This design was run with a modified .lib file in place of the original IHP SG13G2 PDK's. Gate delays, capacitances and power were changed (see the excerpt below), so these are not the results of the original IHP SG13G2. The PDK's .lef, .gds and wire RC files are unchanged.

File: config.mk
export PLATFORM = ihp-sg13g2
export DESIGN_NAME = dnn_frame_sched_flat
export DESIGN_NICKNAME = d
export VERILOG_FILES = /design/src/rtl/dnn_frame_sched_if.sv /design/src/rtl/dnn_frame_sched.sv /design/src/flat_wrapper.sv
export SDC_FILE = /design/constraint.sdc
export NUM_CORES = 1
export LEC_CHECK = 0
export BUFFER_PORTS_ARGS = -buffer_cell sg13g2_buf_2
export CAP_MARGIN = 20
export CORE_AREA = 35 35 115 118
export CTS_CLUSTER_DIAMETER = 60
export DETAILED_ROUTE_END_ITERATION = 16
export DIE_AREA = 0 0 150 153
export GPL_ROUTABILITY_DRIVEN = 0
export LIB_FILES = /design/modified/sg13g2_stdcell_typ_1p20V_25C.lib
export PLACE_DENSITY_LB_ADDON = 0.1
export SLEW_MARGIN = 20
export SYNTH_ARGS = -nofsm -noshare
export SYNTH_HDL_FRONTEND = slang
export SYNTH_SLANG_ARGS = --single-unit
export TNS_END_PERCENT = 50
File: constraint.sdc
create_clock -name clk -period 1.7 [get_ports clk]
set_clock_uncertainty 0.05 [all_clocks]
set_input_delay 0.255 -clock clk [delete_from_list [all_inputs] [get_ports clk]]
set_output_delay 0.255 -clock clk [all_outputs]
set_load 0.005 [all_outputs]
File: src/rtl/dnn_frame_sched_if.sv
// Frame scheduler bus: feature-extractor handshake, feature-RAM read port,
// normalizer data-valid pair, DNN engine start/busy and status/error flags.
`timescale 1ns/1ps
interface dnn_frame_sched_if;
    logic       frm_req_i;
    logic       frm_ack_o;
    logic       mfcc_rd_o;
    logic [3:0] mfcc_addr_o;
    logic       norm_dv_o;
    logic       norm_dv_i;
    logic       dnn_busy_i;
    logic       dnn_start_o;
    logic       busy_o;
    logic [2:0] fill_o;
    logic       err_clr_i;
    logic       err_tmo_o;
    logic       err_len_o;

    // Scheduler side
    modport slave (
        input  frm_req_i, norm_dv_i, dnn_busy_i, err_clr_i,
        output frm_ack_o, mfcc_rd_o, mfcc_addr_o, norm_dv_o, dnn_start_o, busy_o, fill_o,
               err_tmo_o, err_len_o
    );

    // Environment side (extractor, normalizer, DNN engine, host)
    modport master (
        output frm_req_i, norm_dv_i, dnn_busy_i, err_clr_i,
        input  frm_ack_o, mfcc_rd_o, mfcc_addr_o, norm_dv_o, dnn_start_o, busy_o, fill_o,
               err_tmo_o, err_len_o
    );
endinterface

File: src/rtl/dnn_frame_sched.sv
// DNN frame scheduler: takes one MFCC frame from the extractor, streams its
// coefficients through the normalizer, counts the normalized context window
// coming back and kicks the DNN engine once the window is full.
`timescale 1ns/1ps
module dnn_frame_sched #(
    parameter int unsigned IDIM    = 12,
    parameter int unsigned INFRAME = 5,
    parameter int unsigned TMO     = 255
) (
    input logic              clk,
    input logic              rst_n,
    dnn_frame_sched_if.slave bus
);
    localparam int unsigned Words = INFRAME * IDIM;
    localparam int unsigned WcW   = ($clog2(Words + 1) > 7) ? $clog2(Words + 1) : 7;
    localparam int unsigned TmoW  = $clog2(TMO + 1);

    typedef enum logic [2:0] {
        StIdle     = 3'd0,
        StFetch    = 3'd1,
        StGap      = 3'd2,
        StWaitNorm = 3'd3,
        StStart    = 3'd4
    } state_e;

    state_e          state_q, state_d;
    logic [3:0]      addr_q, addr_d;
    logic [WcW-1:0]  wc_q, wc_d;
    logic [TmoW-1:0] tmo_q, tmo_d;
    logic [2:0]      fill_q, fill_d;
    logic            ndv_q;
    logic            err_tmo_q, err_tmo_d;
    logic            err_len_q, err_len_d;
    logic            ack, rd, start, tmo_evt;

    // State, counters, delayed read strobe and sticky error flags
    always_ff @(posedge clk or negedge rst_n) begin
        if (!rst_n) begin
            state_q   <= StIdle;
            addr_q    <= '0;
            wc_q      <= '0;
            tmo_q     <= '0;
            fill_q    <= '0;
            ndv_q     <= 1'b0;
            err_tmo_q <= 1'b0;
            err_len_q <= 1'b0;
        end else begin
            state_q   <= state_d;
            addr_q    <= addr_d;
            wc_q      <= wc_d;
            tmo_q     <= tmo_d;
            fill_q    <= fill_d;
            ndv_q     <= rd;
            err_tmo_q <= err_tmo_d;
            err_len_q <= err_len_d;
        end
    end

    // Next-state, counter updates and strobe decode
    always_comb begin
        state_d = state_q;
        addr_d  = addr_q;
        wc_d    = wc_q;
        tmo_d   = tmo_q;
        fill_d  = fill_q;
        ack     = 1'b0;
        rd      = 1'b0;
        start   = 1'b0;
        tmo_evt = 1'b0;
        unique case (state_q)
            StIdle: begin
                if (bus.frm_req_i) begin
                    ack     = 1'b1;
                    addr_d  = '0;
                    state_d = StFetch;
                end
            end
            StFetch: begin
                rd     = 1'b1;
                addr_d = addr_q + 4'd1;
                if (addr_q == 4'(IDIM - 1)) state_d = StGap;
            end
            StGap: begin
                // Final delayed norm_dv_o goes out here
                wc_d    = '0;
                tmo_d   = '0;
                state_d = StWaitNorm;
            end
            StWaitNorm: begin
                if (bus.norm_dv_i) begin
                    wc_d  = wc_q + 1'b1;
                    tmo_d = '0;
                    if (wc_q == WcW'(Words - 1)) begin
                        if (fill_q != 3'(INFRAME)) fill_d = fill_q + 3'd1;
                        state_d = StStart;
                    end
                end else begin
                    tmo_d = tmo_q + 1'b1;
                    if (tmo_q == TmoW'(TMO - 1)) begin
                        tmo_evt = 1'b1;
                        state_d = StIdle;
                    end
                end
            end
            StStart: begin
                if (fill_q == 3'(INFRAME)) begin
                    if (!bus.dnn_busy_i) begin
                        start   = 1'b1;
                        state_d = StIdle;
                    end
                end else begin
                    // Window still warming up: no inference yet
                    state_d = StIdle;
                end
            end
            default: state_d = StIdle;
        endcase
    end

    // Sticky errors: a new event in the clear cycle keeps the flag set
    always_comb begin
        err_tmo_d = tmo_evt | (err_tmo_q & ~bus.err_clr_i);
        err_len_d = (bus.norm_dv_i & (state_q != StWaitNorm)) | (err_len_q & ~bus.err_clr_i);
    end

    // Ack is combinational on frm_req_i; hold it low while reset is asserted
    assign bus.frm_ack_o   = ack & rst_n;
    assign bus.mfcc_rd_o   = rd;
    assign bus.mfcc_addr_o = rd ? addr_q : 4'd0;
    assign bus.norm_dv_o   = ndv_q;
    assign bus.dnn_start_o = start;
    assign bus.busy_o      = (state_q != StIdle);
    assign bus.fill_o      = fill_q;
    assign bus.err_tmo_o   = err_tmo_q;
    assign bus.err_len_o   = err_len_q;
endmodule

File: src/flat_wrapper.sv
// flat-port wrapper written by rule: the top's interface ports become plain ports
module dnn_frame_sched_flat 
#(
    parameter int unsigned IDIM    = 12,
    parameter int unsigned INFRAME = 5,
    parameter int unsigned TMO     = 255
)
  (clk, rst_n, bus_frm_req_i, bus_norm_dv_i, bus_dnn_busy_i, bus_err_clr_i, bus_frm_ack_o, bus_mfcc_rd_o, bus_mfcc_addr_o, bus_norm_dv_o, bus_dnn_start_o, bus_busy_o, bus_fill_o, bus_err_tmo_o, bus_err_len_o);
  dnn_frame_sched_if bus_i ();
  input logic clk;
  input logic rst_n;
  input wire logic [$bits(bus_i.frm_req_i)-1:0] bus_frm_req_i;
  input wire logic [$bits(bus_i.norm_dv_i)-1:0] bus_norm_dv_i;
  input wire logic [$bits(bus_i.dnn_busy_i)-1:0] bus_dnn_busy_i;
  input wire logic [$bits(bus_i.err_clr_i)-1:0] bus_err_clr_i;
  output wire logic [$bits(bus_i.frm_ack_o)-1:0] bus_frm_ack_o;
  output wire logic [$bits(bus_i.mfcc_rd_o)-1:0] bus_mfcc_rd_o;
  output wire logic [$bits(bus_i.mfcc_addr_o)-1:0] bus_mfcc_addr_o;
  output wire logic [$bits(bus_i.norm_dv_o)-1:0] bus_norm_dv_o;
  output wire logic [$bits(bus_i.dnn_start_o)-1:0] bus_dnn_start_o;
  output wire logic [$bits(bus_i.busy_o)-1:0] bus_busy_o;
  output wire logic [$bits(bus_i.fill_o)-1:0] bus_fill_o;
  output wire logic [$bits(bus_i.err_tmo_o)-1:0] bus_err_tmo_o;
  output wire logic [$bits(bus_i.err_len_o)-1:0] bus_err_len_o;
  assign bus_i.frm_req_i = bus_frm_req_i;
  assign bus_i.norm_dv_i = bus_norm_dv_i;
  assign bus_i.dnn_busy_i = bus_dnn_busy_i;
  assign bus_i.err_clr_i = bus_err_clr_i;
  assign bus_frm_ack_o = bus_i.frm_ack_o;
  assign bus_mfcc_rd_o = bus_i.mfcc_rd_o;
  assign bus_mfcc_addr_o = bus_i.mfcc_addr_o;
  assign bus_norm_dv_o = bus_i.norm_dv_o;
  assign bus_dnn_start_o = bus_i.dnn_start_o;
  assign bus_busy_o = bus_i.busy_o;
  assign bus_fill_o = bus_i.fill_o;
  assign bus_err_tmo_o = bus_i.err_tmo_o;
  assign bus_err_len_o = bus_i.err_len_o;
  dnn_frame_sched #(.IDIM(IDIM), .INFRAME(INFRAME), .TMO(TMO)) u_core (.clk(clk), .rst_n(rst_n), .bus(bus_i));
endmodule
File: ihp-sg13g2_excerpts/config.mk
# Excerpt of ihp-sg13g2/config.mk
# The design's config.mk overrides what is set with ?=.
export DONT_USE_CELLS += \
sg13g2_lgcp_1 \
sg13g2_sighold \
sg13g2_slgcp_1 \
sg13g2_dfrbp_2
export IO_PLACER_V ?= Metal2
export IO_PLACER_H ?= Metal3
export MIN_ROUTING_LAYER    ?= Metal2
export MAX_ROUTING_LAYER    ?= Metal5
File: ihp-sg13g2_excerpts/tech.lef
# Excerpt of ihp-sg13g2/lef/sg13g2_tech.lef
LAYER Metal2
  TYPE ROUTING ;
  DIRECTION VERTICAL ;
  PITCH 0.48 ;
  WIDTH 0.20 ;
END Metal2
LAYER Metal3
  TYPE ROUTING ;
  DIRECTION HORIZONTAL ;
  PITCH 0.42 ;
  WIDTH 0.20 ;
END Metal3
LAYER Metal4
  TYPE ROUTING ;
  DIRECTION VERTICAL ;
  PITCH 0.48 ;
  WIDTH 0.20 ;
END Metal4
LAYER Metal5
  TYPE ROUTING ;
  DIRECTION HORIZONTAL ;
  PITCH 0.42 ;
  WIDTH 0.20 ;
END Metal5
# Excerpt of ihp-sg13g2/lef/sg13g2_stdcell.lef
SITE CoreSite
  CLASS CORE ;
  SIZE 0.48 BY 3.78 ;
END CoreSite
File: ihp-sg13g2_excerpts/setRC.tcl
# Excerpt of ihp-sg13g2/setRC.tcl
# Resistance in kohm and capacitance in pF, per um of wire. Final timing uses extracted values instead.
set_layer_rc -layer Metal2 -resistance 2.53519E-03 -capacitance 1.69121E-04
set_layer_rc -layer Metal3 -resistance 1.54329E-03 -capacitance 1.82832E-04
set_layer_rc -layer Metal4 -resistance 6.31424E-04 -capacitance 1.66454E-04
set_layer_rc -layer Metal5 -resistance 6.84051E-04 -capacitance 8.57431E-05
set_wire_rc -signal -resistance 2.07259E-03 -capacitance 1.73072E-04
set_wire_rc -clock -resistance 2.48603E-03 -capacitance 1.44812E-04
File: ihp-sg13g2_excerpts/modified/cells.lib
/* modified .lib: these are not the original PDK's values */
/* An excerpt, not the whole library; the values are the modified ones that the flow read. Cells:
   for some kinds of gate, the type with the most instances after synthesis of run 1. It also covers
   part of the worst setup path after synthesis of run 1. Delay tables are given for some arcs of
   that path, cut to the rows and columns near its slews and loads. Where several tables fit an
   arc's edges, the slowest sets its delay; tables that set no delay on this path are left out.
   Further tables are examples, with their first few index points only. Other cells, attributes and
   tables are omitted. */
/* /design/modified/sg13g2_stdcell_typ_1p20V_25C.lib (modified) */
library (sg13g2_stdcell_typ_1p20V_25C) {
  delay_model : table_lookup;
  capacitive_load_unit (1,pf);
  leakage_power_unit : "1pW";
  time_unit : "1ns";
  voltage_unit : "1V";
  nom_voltage : 1.2;
  power_lut_template (POWER_7x7ds1) {
    variable_1 : input_transition_time;
    variable_2 : total_output_net_capacitance;
  }
  lu_table_template (TIMING_DELAY_7x7ds1) {
    variable_1 : input_net_transition;
    variable_2 : total_output_net_capacitance;
  }
  power_lut_template (passive_POWER_7x1ds1) {
    variable_1 : input_transition_time;
  }
  cell (sg13g2_a22oi_1) {
    area : 10.8486;
    cell_leakage_power : 170.804;
    pin (Y) {
      direction : "output";
      function : "!((A1*A2)+(B1*B2))";
      timing () {
        related_pin : "B2";
        timing_sense : negative_unate;
        timing_type : combinational;
        when : "(A1 * !A2)";
        cell_rise (TIMING_DELAY_7x7ds1) {
          index_1 ("0.0186, 0.0966");
          index_2 ("0.001, 0.0234");
          values ( \
            "0.0425228, 0.157724", \
            "0.0667449, 0.188488" \
          );
        }
      }
    }
    pin (A1) {
      direction : "input";
      capacitance : 0.00338293;
    }
    pin (A2) {
      direction : "input";
      capacitance : 0.0033743;
    }
    pin (B1) {
      direction : "input";
      capacitance : 0.00331128;
    }
    pin (B2) {
      direction : "input";
      capacitance : 0.00328678;
    }
  }
  cell (sg13g2_and2_1) {
    area : 9.072;
    cell_leakage_power : 155.499;
    pin (X) {
      direction : "output";
      function : "(A*B)";
      timing () {
        related_pin : "A";
        timing_sense : positive_unate;
        timing_type : combinational;
        cell_rise (TIMING_DELAY_7x7ds1) {
          index_1 ("0.0186, 0.0966");
          index_2 ("0.001, 0.0234, 0.039");
          values ( \
            "0.0954684, 0.194518, 0.25745", \
            "0.141822, 0.242273, 0.305096" \
          );
        }
      }
    }
    pin (A) {
      direction : "input";
      capacitance : 0.00294937;
    }
    pin (B) {
      direction : "input";
      capacitance : 0.0029419;
    }
  }
  cell (sg13g2_buf_4) {
    area : 14.5152;
    cell_leakage_power : 374.463;
    pin (X) {
      direction : "output";
      function : "A";
      timing () {
        related_pin : "A";
        timing_sense : positive_unate;
        timing_type : combinational;
        cell_rise (TIMING_DELAY_7x7ds1) {
          index_1 ("0.0186, 0.0966");
          index_2 ("0.001, 0.0936, 0.156");
          values ( \
            "0.0736972, 0.152331, 0.198114", \
            "0.117064, 0.196928, 0.242473" \
          );
        }
      }
    }
    pin (A) {
      direction : "input";
      capacitance : 0.00455364;
    }
  }
  cell (sg13g2_dfrbpq_1) {
    area : 48.9888;
    cell_leakage_power : 653.46;
    pin (Q) {
      direction : "output";
      function : "IQ";
      timing () {
        related_pin : "CLK";
        timing_sense : non_unate;
        timing_type : rising_edge;
        cell_rise (TIMING_DELAY_7x7ds1) {
          index_1 ("0.0186, 0.0966");
          index_2 ("0.001, 0.0234");
          values ( \
            "0.24072, 0.341196", \
            "0.29858, 0.399941" \
          );
        }
      }
    }
    pin (CLK) {
      direction : "input";
      capacitance : 0.00324053;
      internal_power () {
        rise_power (passive_POWER_7x1ds1) {
          index_1 ("0.0186, 0.0966, 0.174");
          values ( \
            "0.0157969, 0.0152445, 0.0152823" \
          );
        }
      }
    }
    pin (D) {
      direction : "input";
      capacitance : 0.00166096;
    }
    pin (RESET_B) {
      direction : "input";
      capacitance : 0.00595139;
    }
    ff (IQ,IQN) {
      clear : "RESET_B'";
      clocked_on : "CLK";
      next_state : "D";
    }
  }
  cell (sg13g2_inv_1) {
    area : 5.4432;
    cell_leakage_power : 76.8639;
    pin (Y) {
      direction : "output";
      function : "!(A)";
      timing () {
        related_pin : "A";
        timing_sense : negative_unate;
        timing_type : combinational;
        cell_rise (TIMING_DELAY_7x7ds1) {
          index_1 ("0.0186, 0.0966");
          index_2 ("0.001, 0.0234");
          values ( \
            "0.0228268, 0.0942356", \
            "0.0442151, 0.141391" \
          );
        }
      }
    }
    pin (A) {
      direction : "input";
      capacitance : 0.00243733;
    }
  }
  cell (sg13g2_mux2_1) {
    area : 18.144;
    cell_leakage_power : 342.411;
    pin (X) {
      direction : "output";
      function : "(!S*A0)+(S*A1)";
      timing () {
        related_pin : "S";
        timing_sense : negative_unate;
        timing_type : combinational;
        when : "(A0 * !A1)";
        cell_rise (TIMING_DELAY_7x7ds1) {
          index_1 ("0.0966, 0.174");
          index_2 ("0.001, 0.0234, 0.039");
          values ( \
            "0.130999, 0.192024, 0.230477", \
            "0.149224, 0.210226, 0.24861" \
          );
        }
      }
    }
    pin (A0) {
      direction : "input";
      capacitance : 0.00330885;
    }
    pin (A1) {
      direction : "input";
      capacitance : 0.00343269;
    }
    pin (S) {
      direction : "input";
      capacitance : 0.00600987;
    }
  }
  cell (sg13g2_nand2_1) {
    area : 7.2576;
    cell_leakage_power : 64.9965;
    pin (Y) {
      direction : "output";
      function : "!(A*B)";
      internal_power () {
        related_pin : "B";
        rise_power (POWER_7x7ds1) {
          index_1 ("0.0186, 0.0966, 0.174");
          index_2 ("0.001, 0.0234");
          values ( \
            "0.00232096, 0.00249651", \
            "0.00213945, 0.00233454", \
            "0.00227787, 0.00226116" \
          );
        }
      }
    }
    pin (A) {
      direction : "input";
      capacitance : 0.00274163;
    }
    pin (B) {
      direction : "input";
      capacitance : 0.00282921;
    }
  }
  cell (sg13g2_nand3_1) {
    area : 9.072;
    pin (Y) {
      direction : "output";
      function : "!(A*B*C)";
      timing () {
        related_pin : "B";
        timing_sense : negative_unate;
        timing_type : combinational;
        cell_fall (TIMING_DELAY_7x7ds1) {
          index_1 ("0.0966, 0.174, 0.3294");
          index_2 ("0.001, 0.0234, 0.039");
          values ( \
            "0.108642, 0.305599, 0.433653", \
            "0.132119, 0.348817, 0.479107", \
            "0.163773, 0.422682, 0.563088" \
          );
        }
      }
    }
    pin (A) {
      direction : "input";
      capacitance : 0.00273578;
    }
    pin (B) {
      direction : "input";
      capacitance : 0.00285902;
    }
    pin (C) {
      direction : "input";
      capacitance : 0.00283021;
    }
  }
  cell (sg13g2_nor2_1) {
    area : 7.2576;
    cell_leakage_power : 71.3142;
    pin (Y) {
      direction : "output";
      function : "!(A+B)";
      timing () {
        related_pin : "A";
        timing_sense : negative_unate;
        timing_type : combinational;
        cell_rise (TIMING_DELAY_7x7ds1) {
          index_1 ("0.0186, 0.0966, 0.174");
          index_2 ("0.001, 0.0234, 0.039");
          values ( \
            "0.0390115, 0.160813, 0.244307", \
            "0.0610179, 0.189757, 0.273533", \
            "0.0729752, 0.215012, 0.299856" \
          );
        }
      }
    }
    pin (A) {
      direction : "input";
      capacitance : 0.00310149;
    }
    pin (B) {
      direction : "input";
      capacitance : 0.00297744;
    }
  }
  cell (sg13g2_o21ai_1) {
    area : 9.072;
    cell_leakage_power : 122.841;
    pin (Y) {
      direction : "output";
      function : "!((A1+A2)*B1)";
      timing () {
        related_pin : "A1";
        timing_sense : negative_unate;
        timing_type : combinational;
        cell_rise (TIMING_DELAY_7x7ds1) {
          index_1 ("0.0186, 0.0966, 0.174");
          index_2 ("0.001, 0.0234, 0.039");
          values ( \
            "0.0588205, 0.196792, 0.291266", \
            "0.0839065, 0.225308, 0.320031", \
            "0.100218, 0.249713, 0.344783" \
          );
        }
      }
      internal_power () {
        related_pin : "B1";
        rise_power (POWER_7x7ds1) {
          index_1 ("0.0186, 0.0966, 0.174");
          index_2 ("0.001, 0.0234");
          values ( \
            "0.00245112, 0.00319442", \
            "0.00222914, 0.00285281", \
            "0.00244375, 0.00264344" \
          );
        }
      }
    }
    pin (A1) {
      direction : "input";
      capacitance : 0.00350641;
    }
    pin (A2) {
      direction : "input";
      capacitance : 0.00347422;
    }
    pin (B1) {
      direction : "input";
      capacitance : 0.00333802;
    }
  }
  cell (sg13g2_or4_1) {
    area : 14.5152;
    cell_leakage_power : 187.405;
    pin (X) {
      direction : "output";
      function : "(A+B+C+D)";
      timing () {
        related_pin : "D";
        timing_sense : positive_unate;
        timing_type : combinational;
        cell_fall (TIMING_DELAY_7x7ds1) {
          index_1 ("0.174, 0.3294");
          index_2 ("0.001, 0.0234");
          values ( \
            "0.249618, 0.36421", \
            "0.299685, 0.416336" \
          );
        }
      }
    }
    pin (A) {
      direction : "input";
      capacitance : 0.00295015;
    }
    pin (B) {
      direction : "input";
      capacitance : 0.00284675;
    }
    pin (C) {
      direction : "input";
      capacitance : 0.0028094;
    }
    pin (D) {
      direction : "input";
      capacitance : 0.00271581;
    }
  }
  cell (sg13g2_xnor2_1) {
    area : 14.5152;
    cell_leakage_power : 309.68;
    pin (Y) {
      direction : "output";
      function : "!(A^B)";
      timing () {
        related_pin : "A";
        timing_sense : non_unate;
        timing_type : combinational;
        cell_rise (TIMING_DELAY_7x7ds1) {
          index_1 ("0.0186, 0.0966");
          index_2 ("0.001, 0.0234");
          values ( \
            "0.0456927, 0.156589", \
            "0.0688278, 0.18361" \
          );
        }
      }
    }
    pin (A) {
      direction : "input";
      capacitance : 0.00618397;
    }
    pin (B) {
      direction : "input";
      capacitance : 0.00559714;
    }
  }
}
Results with the modified .lib:
Cells and area after synthesis of run 1, for the excerpt's cell types.
Instances and area: dfrbpq_1 (number 28, total area 1371.7 µm²); nand2_1 (number 19, total area 137.9 µm²); o21ai_1 (number 18, total area 163.3 µm²); inv_1 (number 16, total area 87.1 µm²); and2_1 (number 10, total area 90.7 µm²); a22oi_1 (number 9, total area 97.6 µm²); nor2_1 (number 8, total area 58.1 µm²); nand3_1 (number 7, total area 63.5 µm²); mux2_1 (number 3, total area 54.4 µm²); buf_4 (number 2, total area 29.0 µm²); xnor2_1 (number 2, total area 29.0 µm²); or4_1 (number 1, total area 14.5 µm²); other types (19) (number 50, total area 564.3 µm²); all cells (number 173, total area 2761.2 µm²).

Slew, load and delay along the worst setup path after synthesis of run 1. No wires, ideal clock.

Path type: flip-flop to flip-flop. Launch clock arrival: 0.0000 ns.

Arc by arc: dfrbpq_1 (arc CLK -> Q, transitions rise -> rise, input transition 0.0000 ns, fanout 6, load 0.0182 pF, arc delay 0.3038 ns, output arrival 0.3038 ns); nand4_1 (arc B -> Y, transitions rise -> fall, input transition 0.1280 ns, fanout 4, load 0.0118 pF, arc delay 0.2683 ns, output arrival 0.5721 ns); or4_1 (arc D -> X, transitions fall -> fall, input transition 0.2385 ns, fanout 1, load 0.0032 pF, arc delay 0.2818 ns, output arrival 0.8540 ns); a22oi_1 (arc B2 -> Y, transitions fall -> rise, input transition 0.0605 ns, fanout 4, load 0.0121 pF, arc delay 0.1145 ns, output arrival 0.9685 ns); nand3_1 (arc B -> Y, transitions rise -> fall, input transition 0.1236 ns, fanout 1, load 0.0060 pF, arc delay 0.1619 ns, output arrival 1.1304 ns); mux2_1 (arc S -> X, transitions fall -> rise, input transition 0.1153 ns, fanout 1, load 0.0016 pF, arc delay 0.1372 ns, output arrival 1.2676 ns).

Arrival time: 1.2676 ns. Data required time: 1.4698 ns. Path slack: 0.2022 ns.

Results with the modified .lib:
==> flow_metrics.env, run 1 <==
export IMPL_area_delta_synth_final_pct=11.8
export IMPL_hp_class="in2reg"
export IMPL_vias=1321
export IMPL_synth_xor_area_frac=0.0158
export IMPL_clock_latency_ns=0.21
export IMPL_rrSetupSlack_ns=0.08
export IMPL_drv_fanout=0
export IMPL_yosysUniqueCellTypes=31
export IMPL_min_period_ns=1.62
export IMPL_worst_ep_required_time_ns=1.69
export IMPL_viasPerCell=6.23
export IMPL_synth_most_common_cell="dfrbpq_1"
export IMPL_crit_type="reg2reg"
export IMPL_r2r_end="u_core.state_q[0]"
export IMPL_regArea_um2=1370
export IMPL_synth_seq_cells=28
export IMPL_syn_area_per_cell_um2=16.0
export IMPL_rsz0062_at_grt="yes"
export IMPL_drv_cap=0
export IMPL_h_tree_depth=2
export IMPL_worst_slack_ns=0.0775
export IMPL_finalNetCount=220
export IMPL_multiInputGateArea_um2=1230
export IMPL_clock_sinks=28
export IMPL_num_antenna_cells=0
export IMPL_path_clk_slew_ns=0.06
export IMPL_dieArea_um2=23000
export IMPL_ys_seq_area_frac=0.497
export IMPL_wl_metal3_um=2350
export IMPL_grt_use_total=0.0311
export IMPL_die_h_um=153
export IMPL_cp_arrival_ns=1.61
export IMPL_synth_comb_area_leader="simple AND/OR/NAND/NOR gates"
export IMPL_max_stage_delay_ns=0.36
export IMPL_cts_root_buf="buf_4"
export IMPL_report_final_slew_viol_count=0
export IMPL_synth_area_um2=2760
export IMPL_grt_max_degree=9
export IMPL_maxSlewHeadroom=0.892
export IMPL_worstReg2RegStart="u_core.wc_q[3]"
export IMPL_wl_per_cell_um=24.8
export IMPL_dpl_worst_slack_ns=0.0580
export IMPL_synthSimpleGateAreaFrac=0.262
export IMPL_grt_pass1_vias=1307
export IMPL_fin_crit_sh=0.954
export IMPL_synth_ff_type="dfrbpq_1"
export IMPL_worstPathCellList="nand4_1, or4_1, a22oi_1, nand3_1, mux2_1"
export IMPL_synth_nets=179
export IMPL_ys_top_cells_by_area="dfrbpq_1 50%, o21ai_1 5.9%, nand2_1 5.0%"
export IMPL_coreArea_um2=6330
export IMPL_r2r_cells=5
export IMPL_drt_iter0_markers=101
export IMPL_grt_pass1_wl_um=8220
export IMPL_pin_count=20
export IMPL_outcome="finished, final reports clean"
export IMPL_dp_cells=205
export IMPL_cts_tree="built"
export IMPL_ant_nets=0
export IMPL_yosys_mux_area_fraction=0.0269
export IMPL_highest_layer="Metal4"
export IMPL_start_util=0.437
export IMPL_startpoint="u_core.wc_q[3]"
export IMPL_cts_buffers=5
export IMPL_p_leak_nw=333
export IMPL_wl_metal2_um=2840
export IMPL_stdcell_count=212
export IMPL_max_freq_mhz=616
export IMPL_drtPass1Iterations=4
export IMPL_hpwl_um=4150
export IMPL_synth_top_area_frac=0.497
export IMPL_netlist_top_cell_by_area="dfrbpq_1"
export IMPL_worst_pin_slew_ns=0.271
export IMPL_synth_compound_area_frac=0.140
export IMPL_rows=21
export IMPL_port_buffers=19
export IMPL_setup_viol=0
export IMPL_synth_commonest_cells="28 x dfrbpq_1, 19 x nand2_1, 18 x o21ai_1"
export IMPL_taps=0
export IMPL_drive_gt1_frac=0.142
export IMPL_syn_inst=173
export IMPL_finalHoldViolations=0
export IMPL_cp_slowest_cell="dfrbpq_1"
export IMPL_cp_buffers_inverters=0
export IMPL_end_kind="flip-flop"
export IMPL_post_route_drc_count=0
export IMPL_dieWidth_um=150
export IMPL_metal4WireLength_um=76
export IMPL_worst_path_max_fanout=5
export IMPL_wl_um=5270
export IMPL_nFillCells=382
export IMPL_crit_family="simple AND/OR/NAND/NOR gates"
export IMPL_startpoint_type="flip-flop"
export IMPL_vdd_drop_max_uv=4380
export IMPL_clockBufferDepth=2
export IMPL_crit_end="u_core.state_q[0]"
export IMPL_grt_overflow=0
export IMPL_antenna_found_initial=0
export IMPL_hold_worst_slack_ns=0.152
export IMPL_power_density_nw_per_um2=888
export IMPL_tns_ns=0
export IMPL_yosysWarnings=1
export IMPL_crit_cells=5
export IMPL_ctsHoldBuffers=0
cells by family (layout without fill, tap and decap cells):
logic type             after synthesis  after routing
AND/OR/NAND/NOR                     78             78
XOR/XNOR                             3              3
buffers and inverters               22             61
multiplexers                         4              4
AO/OA/AOI/OAI                       38             38
flip-flops                          28             28
cell type report:
cell class,instances,area share
Sequential cell,28,0.445
Multi-Input combinational cell,123,0.398
Timing Repair Buffer,40,0.106
Inverter,16,0.0282
Clock buffer,5,0.0235
state kept, by name, indices dropped and copies added (netlist names):
| register | cells |
|---|---|
| u_core.bus.norm_dv_o | 1 |
| u_core.wc_q | 7 |
| u_core.state_q | 3 |
| u_core.bus.fill_o | 3 |
| u_core.bus.err_len_o | 1 |
| u_core.bus.err_tmo_o | 1 |
| u_core.tmo_q | 8 |
| u_core.addr_q | 4 |
cell usage in the layout (no fill, tap or decap), types with 2 or more instances in the layout:
cell type	n
inv_1	16
nand2b_1	7
xnor2_1	2
mux2_1	3
a22oi_1	9
nand3_1	7
buf_4	5
nor4_1	5
buf_2	20
nor2_1	8
nand4_1	6
a221oi_1	2
a21o_1	4
and2_1	9
o21ai_1	18
nor2b_1	2
dfrbpq_1	27
a21oi_1	5
nand2_1	19
nor3_1	4
buf_1	20
and4_1	4
power by group:
group	switching (mW)	total, mW	internal, mW
Clock	0.155	0.330	0.175
Combinational	0.369	0.747	0.378
Sequential	0.0952	1.67	1.57
Total	0.619	2.74	2.12
layer usage:
metal / track usage / vias up
Metal1: - / 707
Metal5: 0 / -
Metal3: 0.0532 / 25
Metal4: 0 / 0
Metal2: 0.0730 / 589
worst min-delay path by stage:
stage | start | endpoint | slack (ns) | depth (start not counted)
final | bus_err_clr_i | u_core.bus.err_len_o | 0.15 | 2
after global routing | bus_err_clr_i | u_core.bus.err_len_o | 0.14 | 2
after CTS | bus_err_clr_i | u_core.bus.err_len_o | 0.15 | 2
after detailed placement | u_core.bus.err_len_o | u_core.bus.err_len_o | 0.35 | 2
after global placement | u_core.bus.err_len_o | u_core.bus.err_len_o | 0.35 | 2
after floorplan | bus_err_clr_i | u_core.bus.err_len_o | 0.30 | 1
through the flow:
step           area, µm²  utilization  total power, mW
2_1_floorplan       2760            -             2.21
6_report            3090        0.488             2.74
3_5_place_dp        3000        0.474             2.43
5_1_grt             3090        0.488             2.86
3_3_place_gp        3000        0.474             2.41
4_1_cts             3070        0.485             2.75
what timing repair did:
item | in CTS | in global routing
resized for setup | 1 | 2
hold endpoints to repair | 0 | 0
setup buffers | 0 | 2
endpoints found under the setup margin | 1 | 8
pin swaps | 0 | 2
No activity file was read; power rests on OpenSTA's default activity.
==> run 2, diff against run 1 <==
--- a/config.mk
+++ b/config.mk
@@ -5,12 +5,13 @@
 export SDC_FILE = /design/constraint.sdc
 export NUM_CORES = 1
 export LEC_CHECK = 0
+export ABC_AREA = 1
 export BUFFER_PORTS_ARGS = -buffer_cell sg13g2_buf_2
 export CAP_MARGIN = 20
-export CORE_AREA = 35 35 115 118
+export CORE_AREA = 35 35 114 117
 export CTS_CLUSTER_DIAMETER = 60
 export DETAILED_ROUTE_END_ITERATION = 16
-export DIE_AREA = 0 0 150 153
+export DIE_AREA = 0 0 149 152
 export GPL_ROUTABILITY_DRIVEN = 0
 export LIB_FILES = /design/modified/sg13g2_stdcell_typ_1p20V_25C.lib
 export PLACE_DENSITY_LB_ADDON = 0.1
Results with the modified .lib:
==> run 2 against run 1 <==
Against the previous run:
- setup slack improved by 0.082 ns
- clock power fell by 2%
- global-route usage fell by 0.19 points
- non-clock buffer count fell by 14
- combinational power fell by 14%
- area after synthesis fell by 3.1%
- routed wire length fell by 11%
- final area fell by 3.8%
- critical path type is now reg2out
- critical endpoint is now bus_frm_ack_o
- largest power group unchanged
==> flow_metrics.env, run 2 <==
export IMPL_power_density_nw_per_um2=894
export IMPL_tns_ns=0
export IMPL_pin_count=20
export IMPL_p_leak_nw=303
export IMPL_worstReg2RegStart="u_core.state_q[1]"
export IMPL_largest_registers="u_core.tmo_q: 8 flops, u_core.wc_q: 7 flops, u_core.addr_q: 4 flops"
export IMPL_hp_class="in2reg"
export IMPL_wl_um=4670
export IMPL_worstHoldStart="bus_err_clr_i"
export IMPL_synth_commonest_cells="41 x nor2_1, 38 x inv_1, 28 x dfrbpq_1"
export IMPL_hold_worst_slack_ns=0.222
export IMPL_synth_compound_area_frac=0.0996
export IMPL_start_util=0.450
export IMPL_coreArea_um2=5950
export IMPL_synth_nets=200
export IMPL_grt_pass1_wl_um=7630
export IMPL_rsz0062_at_grt="no"
export IMPL_layout_commonest_cell="nor2_1"
export IMPL_post_route_drc_count=0
export IMPL_grt_use_total=0.0292
export IMPL_hpwl_um=3850
export IMPL_top_register="u_core.tmo_q"
export IMPL_yosysUniqueCellTypes=17
export IMPL_synthSimpleGateAreaFrac=0.282
export IMPL_worst_pin_slew_ns=0.294
export IMPL_clock_sinks=28
export IMPL_whs_endpoint="u_core.bus.err_len_o"
export IMPL_synth_xor_area_frac=0.0217
export IMPL_vdd_drop_max_uv=11900
export IMPL_yosys_mux_area_fraction=0
export IMPL_synth_ff_type="dfrbpq_1"
export IMPL_area_delta_synth_final_pct=11.1
export IMPL_startpoint_type="flip-flop"
export IMPL_ant_nets=0
export IMPL_grt_pass1_vias=1342
export IMPL_rows=20
export IMPL_clockBufferDepth=2
export IMPL_largest_reg_flops=8
export IMPL_syn_inst=194
export IMPL_synth_area_um2=2680
export IMPL_ctsHoldBuffers=0
export IMPL_layout_common_cells="41 x nor2_1, 38 x inv_1, 28 x dfrbpq_1, 19 x a21oi_1, 19 x buf_2"
export IMPL_synth_top_area_frac=0.513
export IMPL_outcome="finished, final reports clean"
export IMPL_crit_type="reg2out"
export IMPL_fin_crit_sh=0.906
export IMPL_yosysWarnings=1
export IMPL_taps=0
export IMPL_port_buffers=19
export IMPL_die_h_um=152
export IMPL_dieWidth_um=149
export IMPL_syn_area_per_cell_um2=13.8
export IMPL_antenna_found_initial=0
export IMPL_worst_ep_required_time_ns=1.39
export IMPL_path_clk_slew_ns=0.06
export IMPL_ctsResizeCount=0
export IMPL_num_antenna_cells=0
export IMPL_netlist_top_cell_by_area="dfrbpq_1"
export IMPL_worst_path_max_fanout=5
export IMPL_max_freq_mhz=649
export IMPL_grt_max_degree=9
export IMPL_r2r_end="u_core.bus.fill_o[1]"
export IMPL_clock_latency_ns=0.22
export IMPL_finalHoldViolations=0
export IMPL_cts_tree="built"
export IMPL_drv_cap=0
export IMPL_postCtsSetupRepairBufs=0
export IMPL_drtPass1Iterations=4
export IMPL_r2r_cells=6
export IMPL_report_final_slew_viol_count=0
export IMPL_cp_arrival_ns=1.24
export IMPL_min_period_ns=1.54
export IMPL_viasPerCell=5.56
export IMPL_grt_overflow=0
export IMPL_maxSlewHeadroom=0.883
export IMPL_synth_comb_area_leader="simple AND/OR/NAND/NOR gates"
export IMPL_finalNetCount=233
export IMPL_h_tree_depth=2
export IMPL_drv_fanout=0
export IMPL_dieArea_um2=22600
export IMPL_vias=1250
export IMPL_end_kind="primary output"
export IMPL_drt_iter0_markers=54
export IMPL_synth_seq_cells=28
export IMPL_cts_root_buf="buf_4"
export IMPL_drive_gt1_frac=0.133
export IMPL_min_path_cells=4
export IMPL_ys_top_cells_by_area="dfrbpq_1 51%, nor2_1 11%, inv_1 7.7%"
export IMPL_synth_most_common_cell="nor2_1"
export IMPL_rrSetupSlack_ns=0.28
export IMPL_cts_buffers=5
export IMPL_ys_seq_area_frac=0.513
export IMPL_wl_per_cell_um=20.8
export IMPL_setup_viol=0
export IMPL_utilization=0.499
[run 2: kinds of logic after synthesis]
logic type,Yosys count
xor+xnor,4
flops,28
simple gates,93
compound gates,29
buf+inv,40
[run 2: worst max-delay path by stage]
stage                      start  depth (start not counted)                   end
2_1_floorplan  u_core.state_q[1]                          6  u_core.bus.fill_o[1]
3_3_place_gp   u_core.state_q[2]                          8        u_core.wc_q[4]
3_5_place_dp   u_core.state_q[0]                          6  u_core.bus.fill_o[1]
4_1_cts        u_core.state_q[2]                          4         bus_mfcc_rd_o
5_1_grt        u_core.state_q[2]                          4         bus_mfcc_rd_o
6_report       u_core.state_q[2]                          5         bus_frm_ack_o
[run 2: final cells by class]
type | count | area, µm²
multi-input combinational | 126 | 1080
clock buffer | 5 | 72.6
sequential | 28 | 1370
fill | 370 | 2980
inverter | 40 | 225
timing repair buffer | 26 | 223
[run 2: per-layer routing]
metal	global-route usage	vias up	routed length [µm]
Metal5	0	-	0
Metal4	0	0	18
Metal3	0.0510	6	2070
Metal2	0.0673	554	2580
Metal1	-	690	-
[run 2: per-stage QoR]
stage / power [mW] / cells / cell area (µm²) / setup slack (ns)
detailed placement: 2.36 / 220 / 2900 / 0.300
floorplan: 2.14 / 194 / 2680 / 0.390
finish: 2.66 / 225 / 2970 / 0.159
CTS: 2.68 / 225 / 2970 / 0.132
global placement: 2.35 / 220 / 2900 / 0.324
global route: 2.77 / 225 / 2970 / 0.0321
[run 2: report_power, final]
group          switching (mW)  internal [mW]
registers              0.0835           1.60
logic                   0.337          0.308
clock network           0.150          0.175
total                   0.571           2.09
[run 2: critical path: stages, from the launching register on]
cell      delay, ns
dfrbpq_1       0.36
nor3_1         0.16
inv_1          0.08
nor2_1         0.14
and2_1         0.18
buf_2          0.09
==> run 3, diff against run 2 <==
--- a/config.mk
+++ b/config.mk
@@ -14,6 +14,7 @@
 export DIE_AREA = 0 0 149 152
 export GPL_ROUTABILITY_DRIVEN = 0
 export LIB_FILES = /design/modified/sg13g2_stdcell_typ_1p20V_25C.lib
+export MAX_ROUTING_LAYER = Metal4
 export PLACE_DENSITY_LB_ADDON = 0.1
 export SLEW_MARGIN = 20
 export SYNTH_ARGS = -nofsm -noshare
Results with the modified .lib:
==> run 3 against run 2 <==
Against the previous run:
- register-to-register slack about the same
- utilization unchanged
- final area unchanged
- critical path type unchanged
- largest power group unchanged
- first-iteration DRC count decreased by 3.7%
- via count decreased by 0.16%
- sequential power about the same
- non-clock buffer count unchanged
- global-route usage increased by 1.1 points
- final cell count unchanged
- setup slack got worse by 0.0051 ns
- sequential share of layout area unchanged
==> flow_metrics.env, run 3 (synthesis gave the netlist of run 2 again) <==
export IMPL_cp_arrival_ns=1.24
export IMPL_viasPerCell=5.55
export IMPL_top_register="u_core.tmo_q"
export IMPL_worst_path_max_fanout=7
export IMPL_antenna_found_initial=0
export IMPL_hp_class="in2reg"
export IMPL_dpl_worst_slack_ns=0.300
export IMPL_drt_iter0_markers=52
export IMPL_worst_pin_slew_ns=0.294
export IMPL_worst_ep_required_time_ns=1.39
export IMPL_grt_pass1_vias=1343
export IMPL_stdcell_count=225
export IMPL_clock_sinks=28
export IMPL_p_leak_nw=303
export IMPL_layout_commonest_cell="nor2_1"
export IMPL_place_area_um2=2900
export IMPL_outcome="finished, final reports clean"
export IMPL_crit_type="reg2out"
export IMPL_vias=1248
export IMPL_drv_fanout=0
export IMPL_coreArea_um2=5950
export IMPL_largest_registers="u_core.tmo_q: 8 flops, u_core.wc_q: 7 flops, u_core.addr_q: 4 flops"
export IMPL_wl_um=4700
export IMPL_p_total_mw=2.65
export IMPL_power_density_nw_per_um2=893
export IMPL_ant_nets=0
export IMPL_max_freq_mhz=647
export IMPL_ctsResizeCount=0
export IMPL_rsz0062_at_grt="no"
export IMPL_layout_common_cells="41 x nor2_1, 38 x inv_1, 28 x dfrbpq_1, 19 x a21oi_1, 19 x buf_2"
export IMPL_maxSlewHeadroom=0.883
export IMPL_post_route_drc_count=0
export IMPL_dieWidth_um=149
export IMPL_cts_root_buf="buf_4"
export IMPL_final_area_um2=2970
export IMPL_largest_reg_flops=8
export IMPL_clockBufferDepth=2
export IMPL_ctsHoldBuffers=0
export IMPL_taps=0
export IMPL_crit_cells=4
export IMPL_area_delta_synth_final_pct=11.1
export IMPL_cp_buffers_inverters=2
export IMPL_crit_family="flip-flops"
export IMPL_finalNetCount=233
export IMPL_r2r_cells=6
export IMPL_cts_buffers=5
export IMPL_tns_ns=0
export IMPL_pin_count=20
export IMPL_start_util=0.450
export IMPL_grt_max_degree=9
export IMPL_min_path_cells=4
export IMPL_dieArea_um2=22600
export IMPL_hold_worst_slack_ns=0.225
export IMPL_path_clk_slew_ns=0.05
export IMPL_cts_tree="built"
export IMPL_h_tree_depth=2
export IMPL_hpwl_um=3850
export IMPL_end_kind="primary output"
export IMPL_drive_gt1_frac=0.133
export IMPL_grt_overflow=0
export IMPL_drtPass1Iterations=4
export IMPL_vdd_drop_max_uv=11900
export IMPL_report_final_slew_viol_count=0
export IMPL_worst_slack_ns=0.154
export IMPL_worstPathCellList="nor2_1, nand2_1, inv_1, buf_2"
export IMPL_finalHoldViolations=0
export IMPL_setup_viol=0
export IMPL_num_antenna_cells=0
export IMPL_die_h_um=152
export IMPL_wl_per_cell_um=20.9
export IMPL_grt_pass1_wl_um=7650
export IMPL_clock_latency_ns=0.21
export IMPL_port_buffers=19
export IMPL_max_stage_delay_ns=0.37
export IMPL_grt_use_total=0.0403
export IMPL_dp_cells=220
export IMPL_rows=20
export IMPL_min_period_ns=1.55
export IMPL_cp_slowest_cell="dfrbpq_1"
export IMPL_utilization=0.499
export IMPL_fin_crit_sh=0.909
export IMPL_startpoint_type="flip-flop"
export IMPL_drv_cap=0
export IMPL_postCtsSetupRepairBufs=0
[run 3: cell counts in the layout (fill, tap and decap cells not counted)]
No cell type changed its count.
[run 3: where the power goes]
part | internal (mW) | total, mW | switching (mW)
Combinational | 0.308 | 0.643 | 0.335
Sequential | 1.60 | 1.69 | 0.0839
Clock | 0.175 | 0.323 | 0.148
Total | 2.09 | 2.65 | 0.567
[run 3: layer usage]
metal   GRT usage  vias to the layer above  routed length (µm)
Metal2     0.0678                      552                2590
Metal4          0                        0                  30
Metal5          -                        -                   0
Metal1          -                      688                   -
Metal3     0.0508                        8                2080
[run 3: worst paths after layout]
kind	from	endpoint	slack, ns
max	u_core.state_q[2]	bus_mfcc_rd_o	0.15
min	bus_err_clr_i	u_core.bus.err_tmo_o	0.23
max reg2reg	u_core.state_q[1]	u_core.bus.fill_o[2]	0.28
min reg2reg	u_core.wc_q[6]	u_core.wc_q[6]	0.36
max in group asynchronous	rst_n	u_core.bus.fill_o[0]	0.84
min in group asynchronous	rst_n	u_core.state_q[1]	0.30
[run 3: cell type report]
class / count / area [µm²]
Clock buffer: 5 / 72.6
Fill cell: 370 / 2980
Inverter: 40 / 225
Multi-Input combinational cell: 126 / 1080
Sequential cell: 28 / 1370
Timing Repair Buffer: 26 / 223
[run 3: worst min-delay path, cell delays in order]
cell and delay, ns:
buf_2 0.05, inv_1 0.04, nand2_1 0.05, o21ai_1 0.04
